--- config.mk ---
export PLATFORM = ihp-sg13g2
export DESIGN_NAME = matmul_controller
export DESIGN_NICKNAME = d
export VERILOG_FILES = /design/src/rtl/matmul_controller.sv
export SDC_FILE = /design/constraint.sdc
export NUM_CORES = 1
export LEC_CHECK = 0
export BUFFER_PORTS_ARGS = -buffer_cell sg13g2_buf_2
export CORE_UTILIZATION = 60
export CTS_BUF_LIST = sg13g2_buf_8
export DETAILED_ROUTE_END_ITERATION = 10
export MAX_ROUTING_LAYER = Metal4
export PLACE_DENSITY_LB_ADDON = 0.15
export SYNTH_ARGS = -nofsm -noshare
export SYNTH_HDL_FRONTEND = slang
export SYNTH_SLANG_ARGS = --single-unit
--- constraint.sdc ---
create_clock -name clk -period 8.3 [get_ports clk]
set_clock_uncertainty 0.1 [all_clocks]
set_input_delay 1.66 -clock clk [delete_from_list [all_inputs] [get_ports clk]]
set_output_delay 1.66 -clock clk [all_outputs]
set_load 0.05 [all_outputs]
--- src/rtl/matmul_controller.sv ---
// matmul_controller: sequences a single-port, zero-wait data memory to compute
// C = A x B for square N x N row-major matrices.
// Per C element: N pairs of (READ_A, READ_B) accumulate one product each, then
// one WRITE stores the sum, giving 2N+1 cycles per element.
// All memory-port outputs are a Moore decode of the state and index counters.
module matmul_controller #(
  parameter int N      = 3,
  parameter int DATA_W = 16,
  parameter int ADDR_W = 16,
  parameter int A_BASE = 0,
  parameter int B_BASE = 9,
  parameter int C_BASE = 18
) (
  input  logic              clk,
  input  logic              reset,
  input  logic              start,
  output logic              busy,
  output logic              done,
  output logic [ADDR_W-1:0] mem_address,
  output logic [DATA_W-1:0] mem_write_data,
  output logic              mem_write_enable,
  output logic              mem_read_enable,
  input  logic [DATA_W-1:0] mem_read_data
);

  // Counters are one bit wider than needed to hold N-1.
  localparam int            CW   = $clog2(N) + 1;
  localparam logic [CW-1:0] LAST = CW'(N - 1);

  typedef enum logic [2:0] {
    S_IDLE   = 3'd0,
    S_READ_A = 3'd1,
    S_READ_B = 3'd2,
    S_WRITE  = 3'd3,
    S_DONE   = 3'd4
  } state_t;

  state_t              state_q, state_d;
  logic [CW-1:0]       i_q, i_d;
  logic [CW-1:0]       j_q, j_d;
  logic [CW-1:0]       k_q, k_d;
  logic [DATA_W-1:0]   a_q, a_d;
  logic [DATA_W-1:0]   acc_q, acc_d;

  // Full-width product, truncated to DATA_W, then added modulo 2^DATA_W.
  function automatic logic [DATA_W-1:0] mac_wrap(
    input logic [DATA_W-1:0] acc,
    input logic [DATA_W-1:0] a,
    input logic [DATA_W-1:0] b
  );
    logic [2*DATA_W-1:0] prod;
    prod = {{DATA_W{1'b0}}, a} * {{DATA_W{1'b0}}, b};
    return acc + prod[DATA_W-1:0];
  endfunction

  // Row-major element address; all terms are evaluated at ADDR_W and wrap.
  function automatic logic [ADDR_W-1:0] elem_addr(
    input int            base,
    input logic [CW-1:0] row,
    input logic [CW-1:0] col
  );
    return ADDR_W'(base) + ADDR_W'(row) * ADDR_W'(N) + ADDR_W'(col);
  endfunction

  // State, index counters and datapath registers; reset returns to IDLE cleared.
  always_ff @(posedge clk) begin
    if (reset) begin
      state_q <= S_IDLE;
      i_q     <= '0;
      j_q     <= '0;
      k_q     <= '0;
      a_q     <= '0;
      acc_q   <= '0;
    end else begin
      state_q <= state_d;
      i_q     <= i_d;
      j_q     <= j_d;
      k_q     <= k_d;
      a_q     <= a_d;
      acc_q   <= acc_d;
    end
  end

  // Next-state and counter/accumulator update logic.
  always_comb begin
    state_d = state_q;
    i_d     = i_q;
    j_d     = j_q;
    k_d     = k_q;
    a_d     = a_q;
    acc_d   = acc_q;
    case (state_q)
      S_IDLE: begin
        if (start) begin
          i_d     = '0;
          j_d     = '0;
          k_d     = '0;
          acc_d   = '0;
          state_d = S_READ_A;
        end
      end
      S_READ_A: begin
        a_d     = mem_read_data;
        state_d = S_READ_B;
      end
      S_READ_B: begin
        acc_d = mac_wrap(acc_q, a_q, mem_read_data);
        if (k_q == LAST) begin
          state_d = S_WRITE;
        end else begin
          k_d     = k_q + CW'(1);
          state_d = S_READ_A;
        end
      end
      S_WRITE: begin
        k_d   = '0;
        acc_d = '0;
        if (j_q < LAST) begin
          j_d     = j_q + CW'(1);
          state_d = S_READ_A;
        end else if (i_q < LAST) begin
          j_d     = '0;
          i_d     = i_q + CW'(1);
          state_d = S_READ_A;
        end else begin
          state_d = S_DONE;
        end
      end
      S_DONE: begin
        state_d = S_IDLE;
      end
      default: begin
        state_d = S_IDLE;
      end
    endcase
  end

  // Moore decode of the memory port and status outputs.
  always_comb begin
    busy             = 1'b0;
    done             = 1'b0;
    mem_address      = '0;
    mem_write_data   = '0;
    mem_write_enable = 1'b0;
    mem_read_enable  = 1'b0;
    case (state_q)
      S_READ_A: begin
        busy            = 1'b1;
        mem_address     = elem_addr(A_BASE, i_q, k_q);
        mem_read_enable = 1'b1;
      end
      S_READ_B: begin
        busy            = 1'b1;
        mem_address     = elem_addr(B_BASE, k_q, j_q);
        mem_read_enable = 1'b1;
      end
      S_WRITE: begin
        busy             = 1'b1;
        mem_address      = elem_addr(C_BASE, i_q, j_q);
        mem_write_data   = acc_q;
        mem_write_enable = 1'b1;
      end
      S_DONE: begin
        done = 1'b1;
      end
      default: begin
        busy = 1'b0;
      end
    endcase
  end

endmodule

==> results.yml, run 1 <==
detailed_routing:
  drtPass1Iterations: 4
  first_iter_violations: 368
  drt-total-wl_um: 29910
  ant_nets: 0
  num_vias: 8464
  viasPerCell: 6.059
  avgRoutedWirePerCell_um: 21.41
  drc_errors: 0
clock_tree:
  insertion_delay_ns: 0.18
  tritoncts: "done"
  clk_path_buf_depth: 2
  holdBufCountCts: 0
  clock-sinks: 43
  cts_buffers: 9
  cts_root_buf: "buf_8"
  cts.htree.levels: 3
  post_cts_resized: 0
  clk_pin_slew_ns: 0.03
  cts_post_setup_buffers_inserted: 0
synthesis:
  synth_top_cell_area_share_pct: 18.68
  syn_area_mm2: 0.01476
  synth.avg_cell_area_um2: 11.21
  synth-main-ff-cell: "dfrbpq_1"
  synth_common_cells: "nand2_1 (245), xnor2_1 (190), nor2_1 (104)"
  synthTopCellsByArea: "xnor2_1 (19%), dfrbpq_1 (14%), nand2_1 (12%)"
  synth_warnings: 1
  yosysTopAreaCell: "xnor2_1"
  ys_types: 32
  syn_inst: 1317
  yosysSeqAreaShare_pct: 14.27
  synth_seq_cells: 43
  yosysMostFrequentCell: "nand2_1"
worst_setup_path:
  path_max_fanout: 8
  startpoint_type: "input pin"
  cp.arrival_ns: 4.95
  required_ns: 8.25
  r2r-end: "acc_q[14]$_SDFFE_PP0P_"
  worst-r2r-setup-slack_ns: 4.51
  critPathMostFrequentCell: "xnor2_1"
  r2r_start: "a_q[2]$_SDFFE_PP0P_"
  crit_path_top_delay_cell: "a221oi_1"
  crit_chain: "buf_2 -> buf_1 -> buf_1 -> nand2_1 -> xor2_1 -> xnor2_1 -> xnor2_1 -> xnor2_1 -> xnor2_1 -> xor2_1 -> xnor2_1 -> xor2_1 -> a21oi_1 -> a221oi_1 -> a221oi_1 -> or2_1 -> o21ai_1 -> a221oi_1 -> or4_1 -> nand3_1"
  worst_r2r_path_depth: 19
  end_kind: "flop"
  critPathMaxStageDelay_ns: 0.31
  path_class: "in2reg"
global_routing:
  grt_overflow: 0
  antenna_found_initial: 0
  grt_start_max_net_pins: 9
  grt_pass1_vias: 8146
  grtUsageTotal_pct: 14.92
  grt_pass1_wl_um: 48050
timing:
  fmax_mhz: 200.3
  hold_viol_final: 0
  drv_fanout: 0
  slew_viol_final: 0
  timing.setup.tns_ns: 0
  fin_ws_ns: 3.307
  tightest_slew_ns: 0.5543
  setup_viol_count_final: 0
  rsz0062_at_grt: "no"
  max_slew_margin_pct: 77.89
  period_share_pct: 60.15
  post-route-min-period_ns: 4.993
cells_and_area:
  final_nets: 1413
  nFillCells: 1418
  synthToLayoutAreaGrowth_pct: 4.584
  multiInputGateArea_mm2: 0.01152
  utilization_pct: 63.66
  num_antenna_cells: 0
  register_area_mm2: 0.002107
  drive_gt1_share_pct: 3.794
power:
  power_frac_seq_pct: 39.3
  irDropWorstVdd_v: 0.004183
  power.internal_w: 0.0005008
  pwr-share-clk_pct: 18.8
  p_per_area_mw_per_mm2: 49.40
  combPwrFrac_pct: 41.8
  swShare_pct: 34.26
  leakage_nw: 593.5
  switchingPower_w: 0.0002613
floorplanning:
  die_area_mm2: 0.03681
  taps: 0
  start_util_pct: 60.87
  rows: 41
  die_width_um: 191.9
  core_mm2: 0.02425
  ioPinCount: 55
  die_y_um: 191.9
outcome:
  status: "finished clean"
place:
  port_buffers: 44
  dp_hpwl_um: 24770
  place_ws_ns: 3.148
  gp_congestion: 0.6164
run:
  max-cap-violations: 0
hold_path:
  min_to: "acc_q[6]$_SDFFE_PP0P_"
  hold_start: "acc_q[6]$_SDFFE_PP0P_"
  holdPathStages: 2
  hp-class: "reg2reg"
==> registers in the layout, indices dropped and copies added (netlist names) <==
register  cells
a_q          16
acc_q        16
i_q           3
k_q           3
state_q       3
j_q           2
==> worst max-delay path, delay by kind of cell <==
family	cells	cell delay, ns
and+or+nand+nor	4	0.56
xor gates and xnor gates	8	1.45
AOI/OAI and AO/OA	5	0.87
buffers and inverters	3	0.40
==> area by class of cell <==
class | instances | share of cell area, %
Clock buffer | 9 | 1.375
Clock inverter | 5 | 0.1763
Inverter | 31 | 1.093
Multi-Input combinational cell | 1127 | 74.64
Sequential cell | 43 | 13.64
Tie cell | 53 | 2.491
Timing Repair Buffer | 129 | 6.581
==> per-layer routing <==
metal	part of all wire (%)	wire length, µm	vias up	track usage [%]
Metal4	4.2	1257	0	0
Metal2	52	15580	3780	26.80
Metal3	44	13070	200	17.29
Metal1	-	-	4484	-
Metal5	0	0	-	-
==> logic make-up after synthesis <==
group	count (synthesis)	share of synthesized area, %
compound gates	274	18.34
xor+xnor	259	25.47
buf+inv	145	7.572
flops	43	14.27
mux	11	1.352
other cells	2	0.09834
simple gates	583	32.89
==> cell usage in the layout, fill, tap and decap left out, drive strengths merged <==
master,count
nand2b,23
o21ai,103
mux2,11
a21oi,96
inv,36
and2,44
or3,6
and3,9
xnor2,190
nand4,25
or4,2
and4,4
nor4,7
nand3b,15
xor2,69
dfrbpq,43
a22oi,39
nor2b,20
a221oi,12
nand3,32
nor3,21
tiehi,43
buf,138
nand2,245
or2,26
nor2,104
a21o,24
tielo,10
==> power by group through the flow <==
stage	Combinational (W)	Sequential, W	Clock (W)
floorplan	0.000264	0.000297	0
global placement	0.000310	0.000303	0
detailed placement	0.000316	0.000303	0
CTS	0.000317	0.000300	0.000146
global route	0.000351	0.000301	0.000153
finish	0.000319	0.000300	0.000144
==> worst max path at each step <==
stage | start | end | slack (ns)
4_1_cts | mem_read_data[4] | acc_q[14]$_SDFFE_PP0P_ | 3.34
3_3_place_gp | mem_read_data[4] | acc_q[14]$_SDFFE_PP0P_ | 3.27
2_1_floorplan | mem_read_data[4] | acc_q[14]$_SDFFE_PP0P_ | 3.75
3_5_place_dp | mem_read_data[4] | acc_q[14]$_SDFFE_PP0P_ | 3.15
5_1_grt | mem_read_data[2] | acc_q[14]$_SDFFE_PP0P_ | 3.00
6_report | mem_read_data[4] | acc_q[14]$_SDFFE_PP0P_ | 3.31
==> stage by stage <==
stage	instances	cell area [µm²]	hold WS [ns]	total power, W
2_1_floorplan	1368	15130	0.1775	0.0005604
3_5_place_dp	1383	15200	0.1938	0.0006190
5_1_grt	1397	15440	0.2241	0.0008047
6_report	1397	15440	0.2030	0.0007627
3_3_place_gp	1383	15200	0.1869	0.0006131
4_1_cts	1397	15440	0.2031	0.0007631
Power figures use the tool's default switching activity.
==> inputs of run 2 (changes only) <==
CORE_UTILIZATION = 59   (was 60)
clock period = 4.1 ns   (was 8.3 ns; I/O delays follow)
==> results.yml, run 2 (same netlist as run 1, synthesis figures left out) <==
outcome:
  status: "finished clean"
floorplanning:
  die_area_mm2: 0.03732
  taps: 0
  die_width_um: 193.2
  core_mm2: 0.02440
  die_y_um: 193.2
  ioPinCount: 55
  rows: 41
  start_util_pct: 60.50
detailed_routing:
  ant_nets: 0
  avgRoutedWirePerCell_um: 21.33
  first_iter_violations: 481
  viasPerCell: 6.033
  wl_metal3_um: 13270
  drc_errors: 0
  drt-total-wl_um: 30570
  drtPass1Iterations: 4
  wl_metal4_um: 1137
  num_vias: 8645
  metal2Wirelength_um: 16160
  routed.top_layer: "Metal4"
timing:
  rsz0062_at_grt: "yes"
  max_slew_margin_pct: 78.66
  setup_viol_count_final: 0
  fmax_mhz: 254.0
  tightest_slew_ns: 0.5352
  hold_viol_final: 0
  slew_viol_final: 0
  drv_fanout: 0
  timing.setup.tns_ns: 0
  period_share_pct: 96.03
  post-route-min-period_ns: 3.937
clock_tree:
  cts_root_buf: "buf_8"
  clk_pin_slew_ns: 0.03
  clock-sinks: 43
  cts_buffers: 9
  tritoncts: "done"
  insertion_delay_ns: 0.18
  cts.htree.levels: 3
  clk_path_buf_depth: 2
  holdBufCountCts: 0
worst_setup_path:
  critPathMaxStageDelay_ns: 0.27
  crit_family: "compound AO/OA/AOI/OAI gates"
  crit_chain: "buf_2 -> buf_1 -> nand2_1 -> xor2_1 -> xnor2_1 -> a221oi_1 -> a221oi_1 -> a22oi_1 -> a21oi_1 -> or3_1 -> o21ai_1 -> o21ai_1 -> a221oi_1 -> buf_2 -> a221oi_1 -> or2_1 -> o21ai_1 -> a221oi_1 -> buf_2 -> or4_1 -> nand3_1"
  cp.arrival_ns: 3.89
  required_ns: 4.06
  critPathMostFrequentCell: "a221oi_1"
  r2r-end: "acc_q[14]$_SDFFE_PP0P_"
  path_class: "in2reg"
  cp_num_buf_inv: 4
  r2r_start: "a_q[2]$_SDFFE_PP0P_"
  worst-r2r-setup-slack_ns: 0.51
  startpoint_type: "input pin"
  end_kind: "flop"
  worst_r2r_path_depth: 21
  path_max_fanout: 8
  crit_path_top_delay_cell: "a221oi_1"
global_routing:
  grt_pass1_vias: 8182
  grt_pass1_wl_um: 48430
  antenna_found_initial: 0
  grtUsageTotal_pct: 14.87
  grt_start_max_net_pins: 9
  grt_overflow: 0
hold_path:
  hold_start: "acc_q[7]$_SDFFE_PP0P_"
  holdPathStages: 2
  min_to: "acc_q[7]$_SDFFE_PP0P_"
  hp-class: "reg2reg"
run:
  max-cap-violations: 0
power:
  swShare_pct: 34.38
  power_frac_seq_pct: 38.6
  switchingPower_w: 0.0005399
  leakage_nw: 592.1
  p_per_area_mw_per_mm2: 99.75
  irDropWorstVdd_v: 0.002906
  power.internal_w: 0.001030
  power.total_w: 0.001570
  combPwrFrac_pct: 42.9
  pwr-share-clk_pct: 18.4
cells_and_area:
  nFillCells: 1408
  synthToLayoutAreaGrowth_pct: 6.649
  multiInputGateArea_mm2: 0.01153
  register_area_mm2: 0.002107
  postLayoutCellArea_mm2: 0.01574
  num_antenna_cells: 0
  final_cell_mix: "nand2_1 (244), xnor2_1 (190), buf_1 (105), nor2_1 (104), o21ai_1 (103)"
  reg.largest.list: "a_q x16, acc_q x16"
  drive_gt1_share_pct: 4.955
  final_common_cell: "nand2_1"
  final_nets: 1449
place:
  gp_congestion: 0.6365
  port_buffers: 44
  dp_hpwl_um: 24710
  placement.cell_area_mm2: 0.01530
[run 2: worst max-delay path by stage]
stage	start	endpoint	slack, ns	cells past startpoint
5_1_grt	mem_read_data[3]	acc_q[14]$_SDFFE_PP0P_	-0.05	22
3_5_place_dp	mem_read_data[2]	acc_q[14]$_SDFFE_PP0P_	-0.04	21
6_report	mem_read_data[2]	acc_q[14]$_SDFFE_PP0P_	0.16	21
3_3_place_gp	mem_read_data[2]	acc_q[14]$_SDFFE_PP0P_	0.1	20
2_1_floorplan	mem_read_data[4]	acc_q[14]$_SDFFE_PP0P_	0.39	20
4_1_cts	mem_read_data[2]	acc_q[14]$_SDFFE_PP0P_	0.13	21
[run 2: power by group through the flow]
stage	Clock, W	Sequential (W)	Combinational, W
2_1_floorplan	0	0.000601	0.000533
3_3_place_gp	0	0.000612	0.000636
3_5_place_dp	0	0.000612	0.000648
4_1_cts	0.000293	0.000607	0.000652
5_1_grt	0.000306	0.000609	0.000740
6_report	0.000289	0.000607	0.000674
[run 2: metrics by stage]
stage	utilization, %	std cells	setup WS, ns	hold slack [ns]
3_3_place_gp	62.72	1395	0.09648	0.1895
3_5_place_dp	62.72	1395	-0.04483	0.1955
2_1_floorplan	-	1368	0.3892	0.1775
5_1_grt	64.52	1433	-0.05288	0.2183
4_1_cts	63.70	1409	0.1278	0.2049
6_report	64.52	1433	0.1630	0.2012
[run 2: worst min-delay path, cell delays in order, from the launching register on]
cell,delay (ns)
dfrbpq_1,0.18
nand3_1,0.04
a21oi_1,0.05
[run 2: area by class of cell]
type / instances / area share, %
inverters: 31 / 1.072
flip-flops and latches: 43 / 13.38
clock inverters: 5 / 0.1729
clock buffers: 9 / 1.348
multi-input cells: 1127 / 73.25
tie cells: 53 / 2.443
repair buffers: 165 / 8.332
[run 2: what timing repair did]
item	4_1_cts	5_1_grt
setup buffers	0	24
gates resized for setup	0	6
endpoints found under the setup margin	0	3
[run 2: routing by layer]
layer,vias up,track usage (%)
Metal4,0,0
Metal1,4552,-
Metal2,3875,27.05
Metal5,-,-
Metal3,218,16.98
==> inputs of run 3 (changes only) <==
CORE_UTILIZATION = 60   (was 59)
CTS_BUF_LIST = sg13g2_buf_2 sg13g2_buf_4 sg13g2_buf_8   (was sg13g2_buf_8)
clock period = 3.95 ns   (was 4.1 ns; I/O delays follow)
==> results.yml, run 3 (same netlist as run 1, synthesis figures left out) <==
outcome:
  status: "finished clean"
clock_tree:
  cts.htree.levels: 3
  insertion_delay_ns: 0.18
  clock-sinks: 43
  cts_root_buf: "buf_8"
  clk_pin_slew_ns: 0.03
  tritoncts: "done"
  cts_buffers: 9
  holdBufCountCts: 0
  clk_path_buf_depth: 2
global_routing:
  antenna_found_initial: 0
  grt_overflow: 0
  grtUsageTotal_pct: 15.39
  grt_pass1_wl_um: 49340
  grt_start_max_net_pins: 9
  grt_pass1_vias: 8324
detailed_routing:
  drt-total-wl_um: 31340
  viasPerCell: 6.058
  avgRoutedWirePerCell_um: 21.74
  ant_nets: 0
  num_vias: 8736
  drtPass1Iterations: 5
  drc_errors: 0
  first_iter_violations: 438
floorplanning:
  ioPinCount: 55
  core_mm2: 0.02425
  rows: 41
  taps: 0
  die_area_mm2: 0.03681
  die_width_um: 191.9
  start_util_pct: 60.87
  die_y_um: 191.9
cells_and_area:
  reg.largest.list: "a_q x16, acc_q x16"
  num_antenna_cells: 0
  synthToLayoutAreaGrowth_pct: 7.461
  multiInputGateArea_mm2: 0.01154
  register_area_mm2: 0.002107
  final_common_cell: "nand2_1"
  postLayoutCellArea_mm2: 0.01586
  final_nets: 1458
  nFillCells: 1426
  final_cell_mix: "nand2_1 (245), xnor2_1 (190), buf_1 (112), nor2_1 (104), o21ai_1 (103)"
  drive_gt1_share_pct: 5.062
timing:
  drv_fanout: 0
  post-route-min-period_ns: 3.788
  hold_viol_final: 0
  tightest_slew_ns: 0.5037
  slew_viol_final: 0
  max_slew_margin_pct: 79.91
  setup_viol_count_final: 0
  fmax_mhz: 264.0
  rsz0062_at_grt: "yes"
  fin_ws_ns: 0.1620
  period_share_pct: 95.90
power:
  swShare_pct: 34.35
  power.internal_w: 0.001076
  switchingPower_w: 0.0005633
  p_per_area_mw_per_mm2: 103.4
  combPwrFrac_pct: 43.4
  pwr-share-clk_pct: 18.1
  power_frac_seq_pct: 38.5
  irDropWorstVdd_v: 0.002547
  leakage_nw: 570.0
worst_setup_path:
  startpoint_type: "input pin"
  end_kind: "flop"
  worst_r2r_path_depth: 20
  path_max_fanout: 8
  path_class: "in2reg"
  required_ns: 3.90
  worst-r2r-setup-slack_ns: 0.42
  r2r-end: "acc_q[14]$_SDFFE_PP0P_"
  r2r_start: "a_q[1]$_SDFFE_PP0P_"
  cp.arrival_ns: 3.74
place:
  port_buffers: 44
  place_ws_ns: -0.06194
  placement.cell_area_mm2: 0.01547
  gp_congestion: 0.6146
  dp_hpwl_um: 25670
hold_path:
  min_to: "acc_q[7]$_SDFFE_PP0P_"
  holdPathStages: 2
  hold_start: "acc_q[7]$_SDFFE_PP0P_"
  hp-class: "reg2reg"
run:
  max-cap-violations: 0
==> run 3: cell count changes in the layout (fill, tap and decap cells not counted), sizes merged <==
cell  previous run  this run
buf            174       183
==> run 3: stage by stage <==
step	std cells	TNS [ns]	utilization (%)	hold WS, ns	total power [W]
6_report	1442	0	65.41	0.1971	0.001640
5_1_grt	1442	-0.05396	65.41	0.2156	0.001731
4_1_cts	1425	0	64.78	0.2007	0.001613
3_5_place_dp	1411	-0.1213	63.79	0.1927	0.001314
3_3_place_gp	1411	0	63.79	0.1904	0.001300
2_1_floorplan	1368	0	-	0.1775	0.001177
==> run 3: power groups by stage <==
stage / Combinational, W / Sequential, W / Clock, W
floorplan: 0.000554 / 0.000624 / 0
global placement: 0.000663 / 0.000637 / 0
detailed placement: 0.000677 / 0.000637 / 0
CTS: 0.000680 / 0.000632 / 0.000301
global route: 0.000780 / 0.000634 / 0.000317
finish: 0.000711 / 0.000632 / 0.000297
==> run 3: area by class of cell <==
cell class,count,share of cell area [%]
inverters,31,1.064
clock inverters,5,0.1716
tie cells,53,2.425
clock buffers,9,1.338
repair buffers,174,8.979
flip-flops and latches,43,13.28
multi-input cells,1127,72.74
==> run 3: layer usage <==
| layer | wire [µm] | global-route usage [%] | vias up |
|---|---|---|---|
| Metal1 | - | - | 4576 |
| Metal2 | 16240 | 27.83 | 3863 |
| Metal3 | 13350 | 17.44 | 297 |
| Metal4 | 1750 | 0.3273 | 0 |
| Metal5 | 0 | - | - |
==> run 3: how the worst max path moves through the flow <==
stage	depth (start not counted)	slack (ns)	start	end
2_1_floorplan	20	0.27	mem_read_data[4]	acc_q[14]$_SDFFE_PP0P_
3_3_place_gp	20	0.03	mem_read_data[3]	acc_q[14]$_SDFFE_PP0P_
3_5_place_dp	19	-0.06	mem_read_data[6]	acc_q[15]$_SDFFE_PP0P_
4_1_cts	19	0.12	mem_read_data[6]	acc_q[14]$_SDFFE_PP0P_
5_1_grt	20	-0.04	mem_read_data[1]	acc_q[14]$_SDFFE_PP0P_
6_report	20	0.16	mem_read_data[1]	acc_q[14]$_SDFFE_PP0P_
==> run 3: worst max-delay path, cell delays in order <==
cell,delay [ns]
buf_2,0.11
nand4_1,0.20
xnor2_1,0.23
and3_1,0.14
o21ai_1,0.15
nand4_1,0.17
a22oi_1,0.19
a21o_1,0.16
a22oi_1,0.09
o21ai_1,0.19
o21ai_1,0.14
a221oi_1,0.17
buf_1,0.14
a221oi_1,0.11
or2_1,0.17
o21ai_1,0.13
a221oi_1,0.11
buf_2,0.12
or4_1,0.19
nand3_1,0.04
==> run 3: what timing repair did <==
item / in CTS / in global routing
setup buffers: 0 / 17
hold endpoints to repair: 0 / 0
gates resized for setup: 0 / 5
setup endpoints to repair: 0 / 3
